**src/rtl/dmem_write_buffer.sv**
```systemverilog
// Posted-write buffer between the CPU data port and data memory.
// Stores queue in a DEPTH-entry FIFO and drain over a req/ack handshake;
// loads are forwarded from pending stores (youngest match wins).
// Optional store coalescing into the tail-most entry: define WBUF_COALESCE_EN.
module dmem_write_buffer #(
  parameter int DEPTH = 4,
  parameter int AW    = 16,
  parameter int DW    = 16
) (
  input  logic                         clock,
  input  logic                         reset,
  input  logic [AW-1:0]                d_addr,
  input  logic [DW-1:0]                d_dataout,
  input  logic                         d_we,
  output logic [DW-1:0]                d_datain,
  output logic                         stall,
  output logic [AW-1:0]                mem_raddr,
  input  logic [DW-1:0]                mem_rdata,
  output logic [AW-1:0]                mem_waddr,
  output logic [DW-1:0]                mem_wdata,
  output logic                         mem_wreq,
  input  logic                         mem_wack,
  output logic [$clog2(DEPTH+1)-1:0]   count,
  output logic                         empty
);

  localparam int PW = $clog2(DEPTH);
  localparam int CW = $clog2(DEPTH+1);

  typedef enum logic {IDLE, REQ} state_t;

  state_t          state_q, state_d;
  logic [AW-1:0]   addr_q [DEPTH];
  logic [DW-1:0]   data_q [DEPTH];
  logic [PW-1:0]   head_q, tail_q, last_idx, fwd_idx;
  logic [CW-1:0]   count_q;
  logic            full, coal, push, pop, load_head;
  logic [DW-1:0]   head_data;

  assign full     = (count_q == CW'(DEPTH));
  assign last_idx = tail_q - PW'(1);

`ifdef WBUF_COALESCE_EN
  // The in-flight head must not change under an outstanding request.
  assign coal = d_we && (count_q != '0) && (addr_q[last_idx] == d_addr) &&
                !((state_q == REQ) && (count_q == CW'(1)));
`else
  assign coal = 1'b0;
`endif

  // Full check uses the registered count only, so no path from mem_wack.
  assign stall = d_we & full & ~coal;
  assign push  = d_we & ~full & ~coal;
  assign pop   = (state_q == REQ) & mem_wack;

  // A coalesce into the head while IDLE lands on the same edge the head is
  // captured for draining, so the new data must bypass the entry array.
  assign head_data = (coal && (last_idx == head_q)) ? d_dataout : data_q[head_q];

  assign mem_raddr = d_addr;
  assign mem_wreq  = (state_q == REQ);
  assign count     = count_q;
  assign empty     = (count_q == '0);

  // Drain FSM next-state: IDLE captures the head whenever entries exist.
  always_comb begin
    state_d   = state_q;
    load_head = 1'b0;
    case (state_q)
      IDLE: begin
        if (count_q != '0) begin
          load_head = 1'b1;
          state_d   = REQ;
        end
      end
      REQ: begin
        if (mem_wack) state_d = IDLE;
      end
      default: state_d = IDLE;
    endcase
  end

  // Control state, pointers, occupancy and the drain request registers.
  always_ff @(posedge clock or negedge reset) begin
    if (!reset) begin
      state_q   <= IDLE;
      head_q    <= '0;
      tail_q    <= '0;
      count_q   <= '0;
      mem_waddr <= '0;
      mem_wdata <= '0;
    end else begin
      state_q <= state_d;
      if (push) tail_q <= tail_q + PW'(1);
      if (pop)  head_q <= head_q + PW'(1);
      count_q <= count_q + CW'(push) - CW'(pop);
      if (load_head) begin
        mem_waddr <= addr_q[head_q];
        mem_wdata <= head_data;
      end
    end
  end

  // Entry storage: validity comes from head/count, so no reset is needed.
  always_ff @(posedge clock) begin
    if (push) begin
      addr_q[tail_q] <= d_addr;
      data_q[tail_q] <= d_dataout;
    end else if (coal) begin
      data_q[last_idx] <= d_dataout;
    end
  end

  // Load forwarding: walk oldest to youngest so the youngest match wins.
  always_comb begin
    d_datain = mem_rdata;
    fwd_idx  = head_q;
    for (int i = 0; i < DEPTH; i++) begin
      fwd_idx = head_q + PW'(i);
      if ((CW'(i) < count_q) && (addr_q[fwd_idx] == d_addr))
        d_datain = data_q[fwd_idx];
    end
  end

endmodule
```
**config.mk**
```make
export PLATFORM = ihp-sg13g2
export DESIGN_NAME = dmem_write_buffer
export DESIGN_NICKNAME = d
export VERILOG_FILES = /design/src/rtl/dmem_write_buffer.sv
export SDC_FILE = /design/constraint.sdc
export NUM_CORES = 1
export LEC_CHECK = 0
export BUFFER_PORTS_ARGS = -buffer_cell sg13g2_buf_2
export CORE_AREA = 20 20 235 238
export DETAILED_ROUTE_END_ITERATION = 10
export DIE_AREA = 0 0 255 258
export HOLD_SLACK_MARGIN = 0.02
export SLEW_MARGIN = 20
export SYNTH_ARGS = -nofsm -noshare
export SYNTH_HDL_FRONTEND = slang
export SYNTH_SLANG_ARGS = --single-unit
```
**constraint.sdc**
```tcl
create_clock -name clock -period 2 [get_ports clock]
set_clock_uncertainty 0.15 [all_clocks]
set_input_delay 0.2 -clock clock [delete_from_list [all_inputs] [get_ports clock]]
set_output_delay 0.2 -clock clock [all_outputs]
set_load 0.02 [all_outputs]
```
**ihp-sg13g2_excerpts/config.mk**
```make
# Excerpt of ihp-sg13g2/config.mk
# A value set with ?= is a default, which the design's own settings replace.
export DONT_USE_CELLS += \
sg13g2_lgcp_1 \
sg13g2_sighold \
sg13g2_slgcp_1 \
sg13g2_dfrbp_2
export IO_PLACER_V ?= Metal2
export IO_PLACER_H ?= Metal3
export MIN_ROUTING_LAYER    ?= Metal2
export MAX_ROUTING_LAYER    ?= Metal5
```
**ihp-sg13g2_excerpts/tech.lef**
```lef
# Excerpt of ihp-sg13g2/lef/sg13g2_tech.lef
LAYER Metal2
  TYPE ROUTING ;
  DIRECTION VERTICAL ;
  PITCH 0.48 ;
  WIDTH 0.20 ;
END Metal2
LAYER Metal3
  TYPE ROUTING ;
  DIRECTION HORIZONTAL ;
  PITCH 0.42 ;
  WIDTH 0.20 ;
END Metal3
LAYER Metal4
  TYPE ROUTING ;
  DIRECTION VERTICAL ;
  PITCH 0.48 ;
  WIDTH 0.20 ;
END Metal4
LAYER Metal5
  TYPE ROUTING ;
  DIRECTION HORIZONTAL ;
  PITCH 0.42 ;
  WIDTH 0.20 ;
END Metal5
# Excerpt of ihp-sg13g2/lef/sg13g2_stdcell.lef
SITE CoreSite
  CLASS CORE ;
  SIZE 0.48 BY 3.78 ;
END CoreSite
```
**ihp-sg13g2_excerpts/setRC.tcl**
```tcl
# Excerpt of ihp-sg13g2/setRC.tcl
# Resistance in kohm and capacitance in pF, per um of wire. Final timing uses extracted values instead.
set_layer_rc -layer Metal2 -resistance 2.53519E-03 -capacitance 1.69121E-04
set_layer_rc -layer Metal3 -resistance 1.54329E-03 -capacitance 1.82832E-04
set_layer_rc -layer Metal4 -resistance 6.31424E-04 -capacitance 1.66454E-04
set_layer_rc -layer Metal5 -resistance 6.84051E-04 -capacitance 8.57431E-05
set_wire_rc -signal -resistance 2.07259E-03 -capacitance 1.73072E-04
set_wire_rc -clock -resistance 2.48603E-03 -capacitance 1.44812E-04
```
**ihp-sg13g2_excerpts/cells.lib**
```liberty
/* Parts of the Liberty data used for synthesis and timing (excerpt, values as in the source).
   Cells: for some kinds of gate, the type with the most instances after synthesis of the first run.
   It also covers part of the worst setup path after layout of the first run. Delay tables are given
   for some arcs of that path, cut to the rows and columns near its slews and loads. Of an arc's
   conditions, only those that set its delay on the path are kept. Other cells, attributes and
   tables are omitted. */
/* ihp-sg13g2/lib/sg13g2_stdcell_typ_1p20V_25C.lib */
library (sg13g2_stdcell_typ_1p20V_25C) {
  delay_model : table_lookup;
  capacitive_load_unit (1,pf);
  leakage_power_unit : "1pW";
  time_unit : "1ns";
  voltage_unit : "1V";
  nom_temperature : 25;
  nom_voltage : 1.2;
  operating_conditions (sg13g2_stdcell_typ_1p20V_25C) {
    process : 1;
    temperature : 25;
    voltage : 1.2;
  }
  lu_table_template (TIMING_DELAY_7x7ds1) {
    variable_1 : input_net_transition;
    variable_2 : total_output_net_capacitance;
  }
  cell (sg13g2_a221oi_1) {
    area : 14.5152;
    pin (Y) {
      direction : "output";
      function : "!((A1*A2)+(B1*B2)+C1)";
      max_capacitance : 0.3;
      timing () {
        related_pin : "B2";
        timing_sense : negative_unate;
        timing_type : combinational;
        when : "(A1 * !A2 * B1 * !C1)";
        cell_rise (TIMING_DELAY_7x7ds1) {
          index_1 ("0.0186, 0.0966");
          index_2 ("0.001, 0.0234");
          values ( \
            "0.107336, 0.3069", \
            "0.136267, 0.33759" \
          );
        }
      }
    }
    pin (A1) {
      direction : "input";
      capacitance : 0.00296655;
      rise_capacitance : 0.00294125;
      fall_capacitance : 0.00299185;
    }
    pin (A2) {
      direction : "input";
      capacitance : 0.00300247;
      rise_capacitance : 0.00305076;
      fall_capacitance : 0.00295419;
    }
    pin (B1) {
      direction : "input";
      capacitance : 0.00292453;
      rise_capacitance : 0.00291621;
      fall_capacitance : 0.00293285;
    }
    pin (B2) {
      direction : "input";
      capacitance : 0.00302059;
      rise_capacitance : 0.00308525;
      fall_capacitance : 0.00295594;
    }
    pin (C1) {
      direction : "input";
      capacitance : 0.0028559;
      rise_capacitance : 0.00293337;
      fall_capacitance : 0.00277843;
    }
  }
  cell (sg13g2_buf_1) {
    area : 7.2576;
    cell_leakage_power : 110.317;
    pin (X) {
      direction : "output";
      function : "A";
      max_capacitance : 0.3;
    }
    pin (A) {
      direction : "input";
      capacitance : 0.00226339;
      rise_capacitance : 0.00229273;
      fall_capacitance : 0.00223405;
    }
  }
  cell (sg13g2_buf_16) {
    area : 45.36;
    pin (X) {
      direction : "output";
      function : "A";
      max_capacitance : 4.8;
      timing () {
        related_pin : "A";
        timing_sense : positive_unate;
        timing_type : combinational;
        cell_rise (TIMING_DELAY_7x7ds1) {
          index_1 ("0.0186, 0.0966");
          index_2 ("0.001, 0.3744, 0.624");
          values ( \
            "0.0559696, 0.129942, 0.174003", \
            "0.09361, 0.168776, 0.212744" \
          );
        }
      }
    }
    pin (A) {
      direction : "input";
      capacitance : 0.0170499;
      rise_capacitance : 0.0173358;
      fall_capacitance : 0.016764;
    }
  }
  cell (sg13g2_dfrbpq_1) {
    area : 48.9888;
    cell_leakage_power : 510.516;
    pin (Q) {
      direction : "output";
      function : "IQ";
      max_capacitance : 0.3;
    }
    pin (CLK) {
      direction : "input";
      capacitance : 0.00276968;
      rise_capacitance : 0.00296935;
      fall_capacitance : 0.00253673;
    }
    pin (D) {
      direction : "input";
      capacitance : 0.00141962;
      rise_capacitance : 0.00140953;
      fall_capacitance : 0.00142972;
    }
    pin (RESET_B) {
      direction : "input";
      capacitance : 0.00508666;
      rise_capacitance : 0.00509659;
      fall_capacitance : 0.00507838;
    }
    ff (IQ,IQN) {
      clear : "RESET_B'";
      clocked_on : "CLK";
      next_state : "D";
    }
  }
  cell (sg13g2_dfrbpq_2) {
    area : 50.8032;
    pin (Q) {
      direction : "output";
      function : "IQ";
      max_capacitance : 0.6;
      timing () {
        related_pin : "CLK";
        timing_sense : non_unate;
        timing_type : rising_edge;
        cell_rise (TIMING_DELAY_7x7ds1) {
          index_1 ("0.0186, 0.0966, 0.174");
          index_2 ("0.001, 0.0468");
          values ( \
            "0.167479, 0.239245", \
            "0.205028, 0.276785", \
            "0.230715, 0.302456" \
          );
        }
      }
    }
    pin (CLK) {
      direction : "input";
      capacitance : 0.00277906;
      rise_capacitance : 0.00297907;
      fall_capacitance : 0.00254571;
    }
    pin (D) {
      direction : "input";
      capacitance : 0.00142328;
      rise_capacitance : 0.00141333;
      fall_capacitance : 0.00143324;
    }
    pin (RESET_B) {
      direction : "input";
      capacitance : 0.00513072;
      rise_capacitance : 0.00514108;
      fall_capacitance : 0.00512209;
    }
    ff (IQ,IQN) {
      clear : "RESET_B'";
      clocked_on : "CLK";
      next_state : "D";
    }
  }
  cell (sg13g2_mux2_1) {
    area : 18.144;
    cell_leakage_power : 246.339;
    pin (X) {
      direction : "output";
      function : "(!S*A0)+(S*A1)";
      max_capacitance : 0.3;
      timing () {
        related_pin : "A1";
        timing_sense : positive_unate;
        timing_type : combinational;
        cell_fall (TIMING_DELAY_7x7ds1) {
          index_1 ("0.0186, 0.0966, 0.174");
          index_2 ("0.001, 0.0234");
          values ( \
            "0.0969935, 0.171768", \
            "0.128675, 0.204437", \
            "0.152699, 0.230586" \
          );
        }
      }
    }
    pin (A0) {
      direction : "input";
      capacitance : 0.00278055;
      rise_capacitance : 0.00282301;
      fall_capacitance : 0.00273808;
    }
    pin (A1) {
      direction : "input";
      capacitance : 0.00288461;
      rise_capacitance : 0.0029269;
      fall_capacitance : 0.00284232;
    }
    pin (S) {
      direction : "input";
      capacitance : 0.00505031;
      rise_capacitance : 0.00509659;
      fall_capacitance : 0.00500403;
    }
  }
  cell (sg13g2_nand3_1) {
    area : 9.072;
    pin (Y) {
      direction : "output";
      function : "!(A*B*C)";
      max_capacitance : 0.3;
      timing () {
        related_pin : "C";
        timing_sense : negative_unate;
        timing_type : combinational;
        cell_fall (TIMING_DELAY_7x7ds1) {
          index_1 ("0.0966, 0.174, 0.3294");
          index_2 ("0.001, 0.0234");
          values ( \
            "0.0828929, 0.223763", \
            "0.099889, 0.250183", \
            "0.123249, 0.295429" \
          );
        }
      }
    }
    pin (A) {
      direction : "input";
      capacitance : 0.00287977;
      rise_capacitance : 0.00291574;
      fall_capacitance : 0.0028438;
    }
    pin (B) {
      direction : "input";
      capacitance : 0.00300949;
      rise_capacitance : 0.00311491;
      fall_capacitance : 0.00290407;
    }
    pin (C) {
      direction : "input";
      capacitance : 0.00297917;
      rise_capacitance : 0.00310025;
      fall_capacitance : 0.00285809;
    }
  }
}
```
======== After elaboration in Yosys (flattened, before gate mapping) ========
Memory sizes are Yosys's and may differ from the RTL's.
Cells that the tools add are included.
storage, ports and cells
  register bits ........................... 40
  memory bits (writable) .................. 128
  bits of input ports ..................... 52
  output and inout bits ................... 70
  word-level logic and storage cells ...... 44
  memories kept ........................... 2
memories
  memory  depth  bits a word  rd ports  clocked after Yosys merged registers in  wr ports  line  text
  addr_q  4      16           4         0                                        1         33    logic [AW-1:0] addr_q [DEPTH];
  data_q  4      16           4         0                                        1         34    logic [DW-1:0] data_q [DEPTH];
operators by class
  $add $sub $neg .......................... 6
  $lt $le $gt $ge ......................... 4
  equal/unequal tests ..................... 5
  mux-type cells .......................... 10
  bitwise gates (word level) .............. 5
  reductions and logical operators ........ 6
operators by type and width
  operator             count
  $eq 16x16->1         4
  $mux 16              4
  $lt 1x3->1 const A   2
  $lt 2x3->1 const A   2
  $mux 1               5
  $add 2x1->2 const B  2
  $add 2x2->2 const B  2
  $logic_and 1x1->1    4
  $add 3x1->3          1
  $and 1x1->1          3
  $eq 3x3->1 const B   1
  $logic_not 3->1      1
  $reduce_bool 3->1    1
  $sub 3x1->3          1
  $not 1->1            2
  $pmux 1 s2           1

======== Logic depth before layout (Yosys ltp) ========
Gate-level depths: netlist of the first run.
An unclocked memory read counts as a cell.
  depth after elaboration ................. 7
  gate-level depth with buffers ........... 13
  gate-level depth less buffers ........... 8

======== Least setup slack after synthesis of the first run ========
OpenSTA, ideal clock, no wires.
  path type ............................... flip-flop to output port
  from .................................... register head_q[1]
  to ...................................... output port d_datain[14]
  arrival ................................. 1.600 ns
  data required time ...................... 1.650 ns
  slack ................................... 0.050 ns
  stages on the path, launching flop included .. 13
  buffers on the path ..................... 4
  cells stage by stage .................... dfrbpq_1 -> buf_16 -> buf_16 -> mux2_1 -> mux2_1 -> xor2_1 -> nor4_1 -> nand3_1 -> buf_4 -> buf_4 -> or4_1 -> a22oi_1 -> a21o_1
between the ends
  longest elaborated chain between the ends .. 7
  elaborated cells between the ends (all ways) .. 17
  classes of those cells .................. add/sub: 3; eq/ne: 4; mux: 4; reduce/logical: 4; memory: 2
RTL lines
  element                                                   line  text
  start, declared                                           35    logic [PW-1:0] head_q, tail_q, last_idx, fwd_idx;
  start signal, assigned                                    95    if (pop) head_q <= head_q + PW'(1);
  $add 2x1->2 / $mem_v2 4x16 (equally long branches)        -
  $mem_v2 4x16 / $eq 16x16->1 (equally long branches)       -
  $eq 16x16->1 / $logic_and 1x1->1 (equally long branches)  120   if ((CW'(i) < count_q) && (addr_q[fwd_idx] == d_addr))
  $logic_and 1x1->1 / $mux 16 (equally long branches)       120
  $mux 16 (2 in a row)                                      120
  $mux 16 *                                                 120
  end, declared                                             15    output logic [DW-1:0] d_datain,
Every way passes the cells marked *; elsewhere a longest branch is shown, timed or not.

======== Final worst setup path of the first run ========
  from .................................... register head_q[1]
  to ...................................... output port d_datain[12]
The elaborated chain is that of the path after synthesis.

======== Use of the excerpt's cells after synthesis of the first run ========
instances and area
  cell type                      count  area of all instances (um^2)
  mux2_1                         275    4989.6
  dfrbpq_1                       168    8230.1
  buf_1                          70     508.0
  nand3_1                        13     117.9
  buf_16                         7      317.5
  a221oi_1                       4      58.1
  types not in the excerpt (28)  485    6346.5
  all cells                      1022   20567.7

======== Slew, load and delay along the final worst setup path of the first run ========
Extracted parasitics: loads include the wires, and delays are computed at the effective capacitance, not at the whole load.
start of the path
  path type ............................... flip-flop to output port
  launch clock arrival .................... 0.3760 ns
arc by arc
  cell type  arc     edge in and out  wire delay to the input (ns)  slew at the input (ns)  fanout  output load (pF)  arc delay (ns)  output arrival (ns)
  dfrbpq_2   CLK->Q  rise->rise       0.0000                        0.0290                  2       0.0196            0.2015          0.5774
  buf_8      A->X    rise->rise       0.0002                        0.0520                  7       0.0742            0.1006          0.6782
  buf_16     A->X    rise->rise       0.0007                        0.0493                  8       0.0639            0.0829          0.7618
  buf_8      A->X    rise->rise       0.0014                        0.0302                  4       0.0200            0.0689          0.8321
  mux2_1     S->X    rise->fall       0.0000                        0.0236                  2       0.0077            0.1604          0.9926
  a221oi_1   A1->Y   fall->rise       0.0001                        0.0470                  1       0.0043            0.1465          1.1392
  nand2_1    A->Y    rise->fall       0.0000                        0.1218                  1       0.0070            0.0891          1.2284
  a221oi_1   B2->Y   fall->rise       0.0001                        0.0663                  1       0.0157            0.2565          1.4849
  nand3_1    C->Y    rise->fall       0.0004                        0.2537                  1       0.0112            0.1850          1.6703
  buf_8      A->X    fall->fall       0.0001                        0.1295                  5       0.0681            0.1332          1.8036
  buf_8      A->X    fall->fall       0.0033                        0.0438                  4       0.0312            0.0855          1.8924
  mux2_1     S->X    fall->fall       0.0007                        0.0273                  1       0.0035            0.1189          2.0121
  mux2_1     A1->X   fall->fall       0.0000                        0.0368                  1       0.0054            0.1190          2.1310
  a21o_1     A1->X   fall->fall       0.0000                        0.0413                  1       0.0151            0.1408          2.2718
  buf_8      A->X    fall->fall       0.0003                        0.0625                  1       0.0260            0.0928          2.3649
at the end point
  arrival ................................. 2.3653 ns
  data required time ...................... 1.6500 ns
  slack ................................... -0.7153 ns

==> summary.md, run 1 <==
| Metric | Value |
|---|---|
| Leakage Power | `between 1000 and 1500 nW` |
| HPWL after DPL | `34,630 microns` |
| Final Slew Violations | `0` |
| First-pass GRT wire length | `between 60,000 and 70,000 microns` |
| # DRC | `0` |
| Seq/Total Area, Yosys | `between 40% and 50%` |
| DR WL/cell | `roughly 28 microns` |
| Die H | `258 microns` |
| Starting DRT DRC Count | `405` |
| IO buf count | `approximately 120` |
| Worst-skew pair later-pin latency | `around 0.38 ns` |
| Starting density of the core | `a little under half` |
| Pin slew with the least headroom to its limit | `0.3613 ns` |
| CTS tree | `done` |
| Hold Vio Cnt, Final | `0` |
| Most used cell, CP | `buf_8` |
| Htree depth | `5` |
| WS Path Type | `register to output port` |
| Initial antenna violation count | `0` |
| Max_cap viols | `0` |
| Synth area leaders | `dfrbpq_1 40%, mux2_1 24%, mux4_1 8.3%` |
| Clock Pin Slew Worst Setup and Hold Paths | `around 0.03 ns` |
| Tot GR Track Use | `roughly 8.9%` |
| Num ports | `between 100 and 150` |
| Initial DRT Pass Iterations | `4` |
| Synth cell types | `34` |
| Largest net degree at the start of global routing | `17` |
| Element type at the critical path end | `output port` |
| Avg Cell Area, Syn | `around 20 sq um` |
| Min Tclk post-route | `around 2.7 ns` |
| Final #Nets | `1,602` |
| Post-synth top area share | `40.01%` |
| Tap cell count | `0` |
| Clk sinks | `about 170` |
| WP data required | `1.65 ns` |
| Synthesized instance count | `just over 1,000` |
| Routed wire length | `roughly 44,000 microns` |
| Worst slew margin | `85.59%` |
| Failing checks | `fanout limit, setup timing` |
| Final Setup Violations | `16` |
| Die area | `about 66,000 sq um` |
| Fin crit share | `135.8%` |
| Yosys top cell by area | `dfrbpq_1` |
| Fraction of layout instances using a drive strength above 1 | `17.54%` |
| Root Buffer Master | `buf_8` |
| Antenna-violating nets left | `0` |
| Clk buf depth | `3` |
| CP Data Arrival Time | `2.37 ns` |
| N_diodes | `0` |
| Num rows | `56` |
| Max-fanout violation count | `1` |
| Post-route setup slack | `-0.7153 ns` |
| Outcome | `complete, but fails checks` |
| Hold Crit Depth | `3` |
| CP max FO | `8` |
| CP startpoint kind | `register` |
| CTS Buf Count | `between 40 and 50` |
| Post-route insts no fill | `1,556` |
| Die Width | `about 260 microns` |
| Slowest cell on crit path | `a221oi_1` |
| Placed Cells | `1,454` |
| Synth warnings | `1` |
| Fmax | `~370 MHz` |
| GPL Wtd Cong | `0.5182` |
| Hold slack | `between 0.06 and 0.07 ns` |
| Total gr overflow | `0` |
| Mapped cell area | `20,570 sq um` |
| Cell Pwr Density | `between 700 and 800 nW/um^2` |
| VDD IR max | `21.82 mV` |
| Worst path max stage delay | `between 0.2 and 0.3 ns` |
| Vias in the first global route | `about 9,600` |
| Synth-to-layout area growth | `29.46%` |
| Via-per-instance ratio | `5.854` |
| Worst r2r path cells | `9` |
| Via count | `around 9,100` |
| Area of the core | `45,420 sq um` |
| Worst-path cell chain | `buf_8, buf_16, buf_8, mux2_1, a221oi_1, nand2_1, a221oi_1, nand3_1, buf_8, buf_8, mux2_1, mux2_1, a21o_1, buf_8` |
| Register bit total from synthesis | `approximately 170` |
| HP Class | `input port to register` |
| RSZ-0062 raised after global routing | `yes` |
state kept, by name (all words and copies together) (netlist names):
name       cells
mem_wreq       1
mem_wdata     16
count          3
data_q        64
addr_q        64
head_q         2
mem_waddr     16
tail_q         2
Yosys cell counts:
cell,count
nor2_2,1
buf_2,8
buf_4,16
nand2b_1,4
buf_8,8
a21o_1,32
dfrbpq_1,168
or2_1,11
xnor2_1,55
a21oi_1,61
nand2_1,44
o21ai_1,33
or3_1,3
mux4_1,45
nor4_1,3
nor2_1,30
inv_1,14
buf_1,70
mux2_1,275
a221oi_1,4
xor2_1,11
or4_1,7
buf_16,7
nor2b_1,34
nand3_1,13
nand3b_1,2
nor3_1,31
and3_1,1
tiehi,1
and3_2,1
nor4_2,3
nand4_1,14
and2_1,4
a22oi_1,8
critical path: cells and delay by family (launching register included):
| family | cells | cell delay [ns] |
|---|---|---|
| AO/OA/AOI/OAI | 3 | 0.55 |
| buffers and inverters | 6 | 0.56 |
| flip-flops | 1 | 0.20 |
| multiplexers | 3 | 0.40 |
| AND/OR/NAND/NOR | 2 | 0.27 |
cell usage in the layout, fill, tap and decap left out, drive strengths merged, types with 32 or more instances in the layout:
cell type,n
nand2,44
dlygate4sd3,33
buf,475
a21o,32
o21ai,33
mux2,275
mux4,45
xnor2,55
dfrbpq,168
tiehi,128
a21oi,61
nor2b,34
final timing paths:
| path | from | end | slack (ns) |
|---|---|---|---|
| setup / recovery | head_q[1] | d_datain[12] | -0.72 |
| hold / removal | d_addr[1] | addr_q[0][1] | 0.06 |
| setup reg to reg | head_q[0] | mem_wdata[8] | 0.10 |
| hold reg to reg | addr_q[3][12] | addr_q[3][12] | 0.15 |
| max in group asynchronous | reset | mem_wdata[2] | 0.87 |
| min in group asynchronous | reset | head_q[1] | 0.31 |
power by group:
part	total [mW]	switching, mW	internal [mW]
registers	7.72	0.840	6.88
logic	9.79	4.22	5.57
clock network	3.57	1.18	2.39
repair_timing:
item / in CTS / in global routing
endpoints found under the hold margin: 100 / 0
setup endpoints to repair: 16 / 18
resized for setup: 26 / 7
hold buffers: 33 / 0
setup buffers: 10 / 2
pin swaps: 20 / 12
stage by stage:
| step | power (mW) | utilization, % | cell area [sq um] | setup TNS, ns | setup slack, ns |
|---|---|---|---|---|---|
| 3_3_place_gp | 17.00 | 53.00 | 24070 | -5.170 | -0.3467 |
| 5_1_grt | 22.20 | 58.63 | 26630 | -12.93 | -0.8351 |
| 4_1_cts | 21.06 | 58.45 | 26550 | -11.12 | -0.7138 |
| 6_report | 21.09 | 58.63 | 26630 | -10.93 | -0.7153 |
| 3_5_place_dp | 17.15 | 53.00 | 24070 | -4.896 | -0.3376 |
| 2_1_floorplan | 14.38 | - | 21490 | 0 | 0.05022 |
kinds of logic after synthesis:
logic type	after synthesis	synth area share, %
muxes	320	32.60
DFF	168	40.01
and+or+nand+nor	206	9.086
AOI/OAI and AO/OA	138	6.826
other	1	0.03529
xor gates and xnor gates	66	4.658
buffers and inverters	123	6.784
routing by layer:
layer,vias up,track usage [%],routed length [microns]
Metal4,0,0,823
Metal3,128,14.37,19890
Metal1,4814,-,-
Metal5,-,0,0
Metal2,4167,22.01,23540
layout make-up:
class                      instances  area, sq um
clock buffer                      49         1504
clock inverter                     8        43.55
tie                              128        929.0
sequential                       168         8234
inverter                          14        76.20
fill                            2378        18790
multi-input combinational        730        10980
timing repair buffer             459         4859
Power figures use the tool's default switching activity.
==> run 2, diff against run 1 <==
--- a/config.mk
+++ b/config.mk
@@ -5,10 +5,11 @@
 export SDC_FILE = /design/constraint.sdc
 export NUM_CORES = 1
 export LEC_CHECK = 0
+export ABC_AREA = 1
 export BUFFER_PORTS_ARGS = -buffer_cell sg13g2_buf_2
-export CORE_AREA = 20 20 235 238
+export CORE_AREA = 20 20 238 241
 export DETAILED_ROUTE_END_ITERATION = 10
-export DIE_AREA = 0 0 255 258
+export DIE_AREA = 0 0 258 261
 export HOLD_SLACK_MARGIN = 0.02
 export SLEW_MARGIN = 20
 export SYNTH_ARGS = -nofsm -noshare
==> run 2 against run 1 <==
Net effect:
- the flow still finishes with violations (fanout limit, setup timing)
- fmax increased by 4.9%
- utilization decreased by 0.060 points
- die area increased by 2.4%
- clock power about the same
- total power increased by 1.6%
- sequential power decreased by 3.2%
- synthesized area increased by 2.9%
- critical endpoint is now d_datain[0]
- largest cell class unchanged
- largest power group unchanged
- highest routed layer is now Metal5
==> summary.md, run 2 <==
| Metric | Value |
|---|---|
| CP Data Arrival Time | `2.24 ns (-0.13 ns)` |
| Most numerous cell in the Yosys netlist | `nand2_1` |
| Most frequent cells in the layout | `473 x nand2_1, 283 x o21ai_1, 246 x buf_1, 166 x dfrbpq_1, 148 x buf_2` |
| Top Metal Used | `Metal5` |
| Hold Vio Cnt, Final | `0 (unchanged)` |
| CTS Buf Count | `49 (unchanged)` |
| HPWL after DPL | `41,680 microns (+20%)` |
| Starting density of the core | `45.19% (-0.094 points)` |
| Main synth FF type | `dfrbpq_1` |
| DR WL Metal4 | `2400 microns (+190%)` |
| Int Power | `13.52 mW (-8.9%)` |
| Max_cap viols | `0 (unchanged)` |
| Avg Cell Area, Syn | `12.76 sq um (-37%)` |
| Leading registers by flop count | `addr_q x64, data_q x64` |
| Clock Pin Slew Worst Setup and Hold Paths | `0.03 ns (about the same)` |
| Largest net degree at the start of global routing | `17 (unchanged)` |
| Synth-to-layout area growth | `29.60%` |
| Worst path max stage delay | `0.23 ns (-0.03 ns)` |
| Initial antenna violation count | `0 (unchanged)` |
| Fraction of layout instances using a drive strength above 1 | `15.86% (-1.7 points)` |
| WP data required | `1.65 ns (about the same)` |
| N_diodes | `0 (unchanged)` |
| Post-synth top area share | `38.87% (-1.1 points)` |
| Num ports | `122 (unchanged)` |
| Starting DRT DRC Count | `728 (+80%)` |
| DRT Metal2 WL | `26,180 microns (+11%)` |
| HP Class | `input port to register` |
| Psw | `7.911 mW (+27%)` |
| Clk buf depth | `3 (unchanged)` |
| Via-per-instance ratio | `5.542 (-5.3%)` |
| Total gr overflow | `0 (unchanged)` |
| Worst-skew pair later-pin latency | `0.38 ns (about the same)` |
| GPL Wtd Cong | `0.4935 (-4.8%)` |
| WS Path Type | `register to output port` |
| Synthesized instance count | `1,659 (+62%)` |
| Fin crit share | `129.4% (-6.4 points)` |
| Design area | `27,440 sq um (+3.0%)` |
| # DRC | `0 (unchanged)` |
| Die Width | `258 microns (+1.2%)` |
| Cell Pwr Density | `781.1 nW/um^2 (-1.4%)` |
| Die area | `67,340 sq um (+2.4%)` |
| DR WL/cell | `23.56 microns (-17%)` |
| Clk sinks | `168 (unchanged)` |
| Switch share | `36.91% (+7.3 points)` |
| Area of the core | `46,850 sq um (+3.2%)` |
| Root Buffer Master | `buf_8` |
| Seq/Total Area, Yosys | `38.87% (-1.1 points)` |
| Tap cell count | `0 (unchanged)` |
| Tot GR Track Use | `10.02% (+1.1 points)` |
| Via count | `12,231 (+34%)` |
| Failing checks | `fanout limit, setup timing` |
| Final Slew Violations | `0 (unchanged)` |
| Vias in the first global route | `11,985 (+25%)` |
| Leakage Power | `1385 nW (+0.70%)` |
| Synth cell types | `28 (-18%)` |
| Register bit total from synthesis | `168 (unchanged)` |
| Fmax | `386.4 MHz (+4.9%)` |
| Filler Cell Count | `2,634 (+11%)` |
| Setup TNS | `-8.796 ns (+2.130 ns)` |
| RSZ-0062 raised after global routing | `yes` |
| CP startpoint kind | `register` |
| Routed wire length | `51,990 microns (+17%)` |
| Min Tclk post-route | `2.588 ns (-0.1275 ns)` |
| Final Setup Violations | `16 (unchanged)` |
| IO buf count | `121 (unchanged)` |
| Metal3 wire len | `23,350 microns (+17%)` |
| Initial DRT Pass Iterations | `5 (+1)` |
| VDD IR max | `35.92 mV (+65%)` |
| Post-route setup slack | `-0.5879 ns (+0.1275 ns)` |
| Die H | `261 microns (+1.2%)` |
| First-pass GRT wire length | `79,090 microns (+17%)` |
| Element type at the critical path end | `output port` |
| Slowest cell on crit path | `dfrbpq_2` |
| Final #Nets | `2,253 (+41%)` |
| Max-fanout violation count | `1 (unchanged)` |
| Synth cell count leaders | `488 x nand2_1, 283 x o21ai_1, 168 x dfrbpq_1, 111 x nand3_1, 110 x inv_1` |
| Synth warnings | `1 (unchanged)` |
| Synth area leaders | `dfrbpq_1 39%, nand2_1 17%, o21ai_1 12%` |
| Yosys top cell by area | `dfrbpq_1` |
| Pin slew with the least headroom to its limit | `0.3795 ns (+0.01820 ns)` |
| CTS tree | `done` |
| Worst-path cell chain | `buf_8, inv_8, buf_8, nand2_1, nand3_1, buf_1, nand3_1, nand2_1, nor2_1, nor2b_1, buf_2, nand3_1, buf_1, buf_1, nand2_1, nand3_1, nand2_1, a21oi_2, buf_8` |
| Comb power frac | `48.4% (+2.0 points)` |
| Htree depth | `5 (unchanged)` |
| Outcome | `complete, but fails checks` |
| Worst slew margin | `84.86% (-0.73 points)` |
| Antenna-violating nets left | `0 (unchanged)` |
| Leading cell type in the layout, fill and taps excluded | `nand2_1` |
| Num rows | `57 (+1.8%)` |
| Mapped cell area | `21,170 sq um (+2.9%)` |
| CP max FO | `8 (unchanged)` |
| Power consumption | `21.43 mW (+1.6%)` |
| Clk pwr share | `16.8% (about the same)` |
| Part of the power in registers | `34.9% (-1.7 points)` |
| Cell Area, Placed | `24,700 sq um (+2.6%)` |
-- run 2: changes by cell type in the layout (fill, tap and decap cells not counted), moves of 30 or more --
cell / before / now
o21ai_1: 33 / 283
nand3_1: 13 / 111
mux4_1: 45 / 0
a21o_1: 32 / 2
nand2_2: 0 / 36
buf_1: 214 / 246
inv_1: 22 / 118
mux2_1: 275 / 17
nor2_1: 30 / 102
nand2_1: 44 / 473
-- run 2: critical path: cells and delay by family (launching register included) --
kind | cells | cell delay (ns)
compound gates | 1 | 0.11
flops | 1 | 0.23
buf+inv | 8 | 0.70
simple gates | 10 | 0.82
-- run 2: what timing repair did --
item / CTS / global route
hold buffers: 22 / 1
endpoints found under the hold margin: 75 / 4
setup buffers: 18 / 12
gates resized for setup: 43 / 50
pin swaps: 33 / 37
endpoints found under the setup margin: 16 / 22
-- run 2: layer usage --
layer | up-vias | track usage, %
Metal1 | 6424 | -
Metal2 | 5426 | 24.14
Metal3 | 372 | 16.53
Metal4 | 9 | 0.1207
Metal5 | - | 0
-- run 2: logic make-up after synthesis --
| kind of cell | after synthesis | synth area share (%) |
|---|---|---|
| buffers and inverters | 241 | 10.26 |
| other | 1 | 0.03428 |
| AOI/OAI and AO/OA | 330 | 14.17 |
| DFF | 168 | 38.87 |
| and+or+nand+nor | 855 | 31.98 |
| muxes | 17 | 1.457 |
| xor gates and xnor gates | 47 | 3.222 |
-- run 2: power by group through the flow --
| stage | Clock (mW) | Combinational, mW | Sequential [mW] |
|---|---|---|---|
| floorplan | 0 | 6.41 | 7.41 |
| global placement | 0 | 9.49 | 7.46 |
| detailed placement | 0 | 9.68 | 7.50 |
| CTS | 3.63 | 9.98 | 7.48 |
| global route | 3.79 | 11.4 | 7.61 |
| finish | 3.59 | 10.4 | 7.47 |
-- run 2: final cells by class --
cell class | count | area, sq um | share of cell area (%)
Sequential cell | 168 | 8234 | 30.01
Timing Repair Buffer | 493 | 5102 | 18.59
Clock buffer | 49 | 1504 | 5.482
Multi-Input combinational cell | 1249 | 10990 | 40.06
Clock inverter | 8 | 43.55 | 0.1587
Tie cell | 128 | 929.0 | 3.386
Inverter | 112 | 635.0 | 2.314
-- run 2: final timing paths --
check                      slack (ns)           end    startpoint  cells after the start
max                             -0.59   d_datain[0]     head_q[0]                     19
min                              0.04     head_q[0]      mem_wack                      3
max reg2reg                      0.16  mem_wdata[7]     head_q[0]                     11
min reg2reg                      0.14  data_q[2][9]  data_q[2][9]                      2
max in group asynchronous        0.88  mem_wdata[2]         reset                      4
min in group asynchronous        0.31  mem_waddr[9]         reset                      2
-- run 2: metrics by stage --
step	std cells	setup slack [ns]	utilization [%]	hold slack [ns]
after global routing	2207	-0.7715	58.57	0.02242
after global placement	2097	-0.2643	52.71	0.1276
final	2207	-0.5879	58.57	0.04029
after floorplan	1786	0.1055	-	0.1179
after CTS	2194	-0.5411	57.67	0.02283
after detailed placement	2098	-0.2589	52.72	0.1320
==> run 3, diff against run 2 <==
--- a/config.mk
+++ b/config.mk
@@ -11,6 +11,7 @@
 export DETAILED_ROUTE_END_ITERATION = 10
 export DIE_AREA = 0 0 258 261
 export HOLD_SLACK_MARGIN = 0.02
+export PLACE_DENSITY = 0.64
 export SLEW_MARGIN = 20
 export SYNTH_ARGS = -nofsm -noshare
 export SYNTH_HDL_FRONTEND = slang
==> run 3 against run 2 <==
Net effect:
- the run still ends with fanout limit, setup timing unresolved
- non-clock buffer count is 52 higher
- wire length is 3.9% higher
- critical path depth up 1
- clock-buffer cell count stayed put
- utilization rose by 2.0 points
- clock power hardly changed
- largest power group unchanged
- highest routed layer unchanged
==> summary.md, run 3 (synthesis gave the netlist of run 2 again) <==
| Metric | Value |
|---|---|
| Outcome | `complete, but fails checks` |
| Failing checks | `fanout limit, setup timing` |
| Num ports | `122 (unchanged)` |
| Routed wire length | `54,030 microns (+3.9%)` |
| WS Path Type | `register to output port` |
| CTS tree | `done` |
| Max_cap viols | `0 (unchanged)` |
| Power consumption | `22.52 mW (+5.1%)` |
| Worst-path cell chain | `buf_8, buf_16, xor2_1, buf_8, buf_8, nand2_2, nand2_2, xnor2_1, nor2_1, nand2_1, nor2_2, nand3_1, buf_8, buf_16, buf_16, nor2_1, nor2b_1, nand2_1, a21oi_1, buf_2` |
| CP Data Arrival Time | `2.28 ns (+0.04 ns)` |
| Clock Pin Slew Worst Setup and Hold Paths | `0.03 ns (about the same)` |
| Starting density of the core | `45.19% (unchanged)` |
| Antenna-violating nets left | `0 (unchanged)` |
| Clk buf depth | `3 (unchanged)` |
| Element type at the critical path end | `output port` |
| Largest net degree at the start of global routing | `17 (unchanged)` |
| DR WL Metal4 | `2704 microns (+13%)` |
| HPWL after DPL | `42,340 microns (+1.6%)` |
| CP max FO | `8 (unchanged)` |
| # DRC | `0 (unchanged)` |
| DR WL/cell | `23.92 microns (+1.5%)` |
| WP data required | `1.65 ns (about the same)` |
| Final #Nets | `2,305 (+2.3%)` |
| Starting DRT DRC Count | `764 (+4.9%)` |
| Final core occ | `60.60% (+2.0 points)` |
| Worst r2r path cells | `29 (+18)` |
| DRT Metal2 WL | `27,340 microns (+4.4%)` |
| Die H | `261 microns (unchanged)` |
| CP startpoint kind | `register` |
| First-pass GRT wire length | `81,790 microns (+3.4%)` |
| Worst slew margin | `88.94% (+4.1 points)` |
| Htree depth | `5 (unchanged)` |
| Pin slew with the least headroom to its limit | `0.2772 ns (-0.1023 ns)` |
| R2R Setup Slk | `-0.53 ns (-0.69 ns)` |
| Via count | `12,558 (+2.7%)` |
| Filler Cell Count | `2,574 (-2.3%)` |
| CP Depth | `20 (+1)` |
| Post-route insts no fill | `2,259 (+2.4%)` |
| Hold Vio Cnt, Final | `0 (unchanged)` |
| Vias in the first global route | `12,301 (+2.6%)` |
| HP Class | `input port to register` |
| Fmax | `380.8 MHz (-1.5%)` |
| RSZ-0062 raised after global routing | `yes` |
| VDD IR max | `21.30 mV (-41%)` |
| Leading registers by flop count | `addr_q x64, data_q x64` |
| Setup TNS | `-10.07 ns (-1.271 ns)` |
| CTS Buf Count | `49 (unchanged)` |
| Num rows | `57 (unchanged)` |
| IO buf count | `121 (unchanged)` |
| Most used cell, CP | `buf_8` |
| Most frequent cells in the layout | `452 x nand2_1, 295 x buf_1, 283 x o21ai_1, 166 x dfrbpq_1, 146 x buf_2` |
| Tot GR Track Use | `10.39% (+0.36 points)` |
| Placed Cells | `2,122 (+1.1%)` |
| Slowest cell on crit path | `dfrbpq_2` |
| Hold Path Origin | `d_addr[14]` |
| Worst path top cell family by delay | `buffers and inverters` |
| Initial antenna violation count | `0 (unchanged)` |
| GPL Wtd Cong | `0.4805 (-2.6%)` |
| Die Width | `258 microns (unchanged)` |
| Worst hold endpoint | `addr_q[1][14]` |
| Leading cell type in the layout, fill and taps excluded | `nand2_1` |
| Clk sinks | `168 (unchanged)` |
| Post-route setup slack | `-0.6261 ns (-0.03821 ns)` |
| Fin crit share | `131.3% (+1.9 points)` |
| N_diodes | `0 (unchanged)` |
| Final Setup Violations | `17 (+1)` |
| Die area | `67,340 sq um (unchanged)` |
| Leakage Power | `1346 nW (-2.8%)` |
| Hold Crit Depth | `3 (unchanged)` |
| Total gr overflow | `0 (unchanged)` |
| Worst Path Buf+Inv | `8 (unchanged)` |
| Metal3 wire len | `23,930 microns (+2.5%)` |
| Fraction of layout instances using a drive strength above 1 | `17.44% (+1.6 points)` |
| Tap cell count | `0 (unchanged)` |
| Crit Reg-Reg Endpoint | `mem_waddr[9]` |
| Area of the core | `46,850 sq um (unchanged)` |
| Worst path max stage delay | `0.20 ns (-0.03 ns)` |
| Synth-to-layout area growth | `34.09%` |
| Final Slew Violations | `0 (unchanged)` |
| Root Buffer Master | `buf_8` |
| Max-fanout violation count | `1 (unchanged)` |
| Via-per-instance ratio | `5.559 (+0.31%)` |
| Cell Pwr Density | `793.2 nW/um^2 (+1.6%)` |
| Reg2reg start | `head_q[0]` |
| Min Tclk post-route | `2.626 ns (+0.03821 ns)` |
| Worst-skew pair later-pin latency | `0.38 ns (about the same)` |
| Initial DRT Pass Iterations | `5 (unchanged)` |
[run 3: changes by cell type in the layout (fill, tap and decap cells not counted), sizes merged]
cell         delta
buf            +51
dlygate4sd3     +1
[run 3: final cells by class]
class                      count  area, sq um  share of cell area (%)
sequential                   168         8234                   29.00
clock buffer                  49         1504                   5.298
tie                          128        929.0                   3.272
inverter                     112        635.0                   2.237
multi-input combinational   1249        11170                   39.36
timing repair buffer         545         5870                   20.67
clock inverter                 8        43.55                  0.1534
[run 3: worst register-to-register path, delay by kind of cell, from the launching register on]
| kind | cells | stage delay, ns |
|---|---|---|
| buffers and inverters | 25 | 1.79 |
| AO/OA/AOI/OAI | 1 | 0.05 |
| flip-flops | 1 | 0.20 |
| AND/OR/NAND/NOR | 3 | 0.23 |
[run 3: what timing repair did]
| action | CTS | global route |
|---|---|---|
| pin swaps | 65 | 41 |
| endpoints found under the hold margin | 77 | 0 |
| endpoints found under the setup margin | 16 | 17 |
| gates resized for setup | 112 | 52 |
| hold buffers | 24 | 0 |
| setup buffers | 50 | 9 |
[run 3: metal layers]
metal	share of wire [%]	track usage, %
Metal3	44	16.94
Metal5	0.10	0
Metal4	5.0	0.5720
Metal2	51	24.80
[run 3: worst max-delay path by stage]
stage,endpoint,slack [ns],startpoint
after CTS,d_datain[9],-0.51,head_q[1]
final,d_datain[7],-0.63,head_q[0]
after detailed placement,d_datain[9],-0.28,head_q[0]
after global placement,d_datain[3],-0.23,head_q[1]
after global routing,d_datain[11],-0.79,head_q[0]
after floorplan,d_datain[11],0.11,head_q[0]
[run 3: power breakdown]
| part | internal (mW) | switching (mW) |
|---|---|---|
| Combinational | 5.08 | 6.34 |
| Sequential | 6.72 | 0.776 |
| Clock | 2.39 | 1.21 |
[run 3: metrics by stage]
stage	hold slack [ns]	setup slack, ns	instance area [sq um]
after CTS	0.02028	-0.5131	27920
after global placement	0.1277	-0.2317	24900
after global routing	0.04563	-0.7870	28390
after detailed placement	0.1333	-0.2781	24900
after floorplan	0.1179	0.1055	22090
final	0.03739	-0.6261	28390
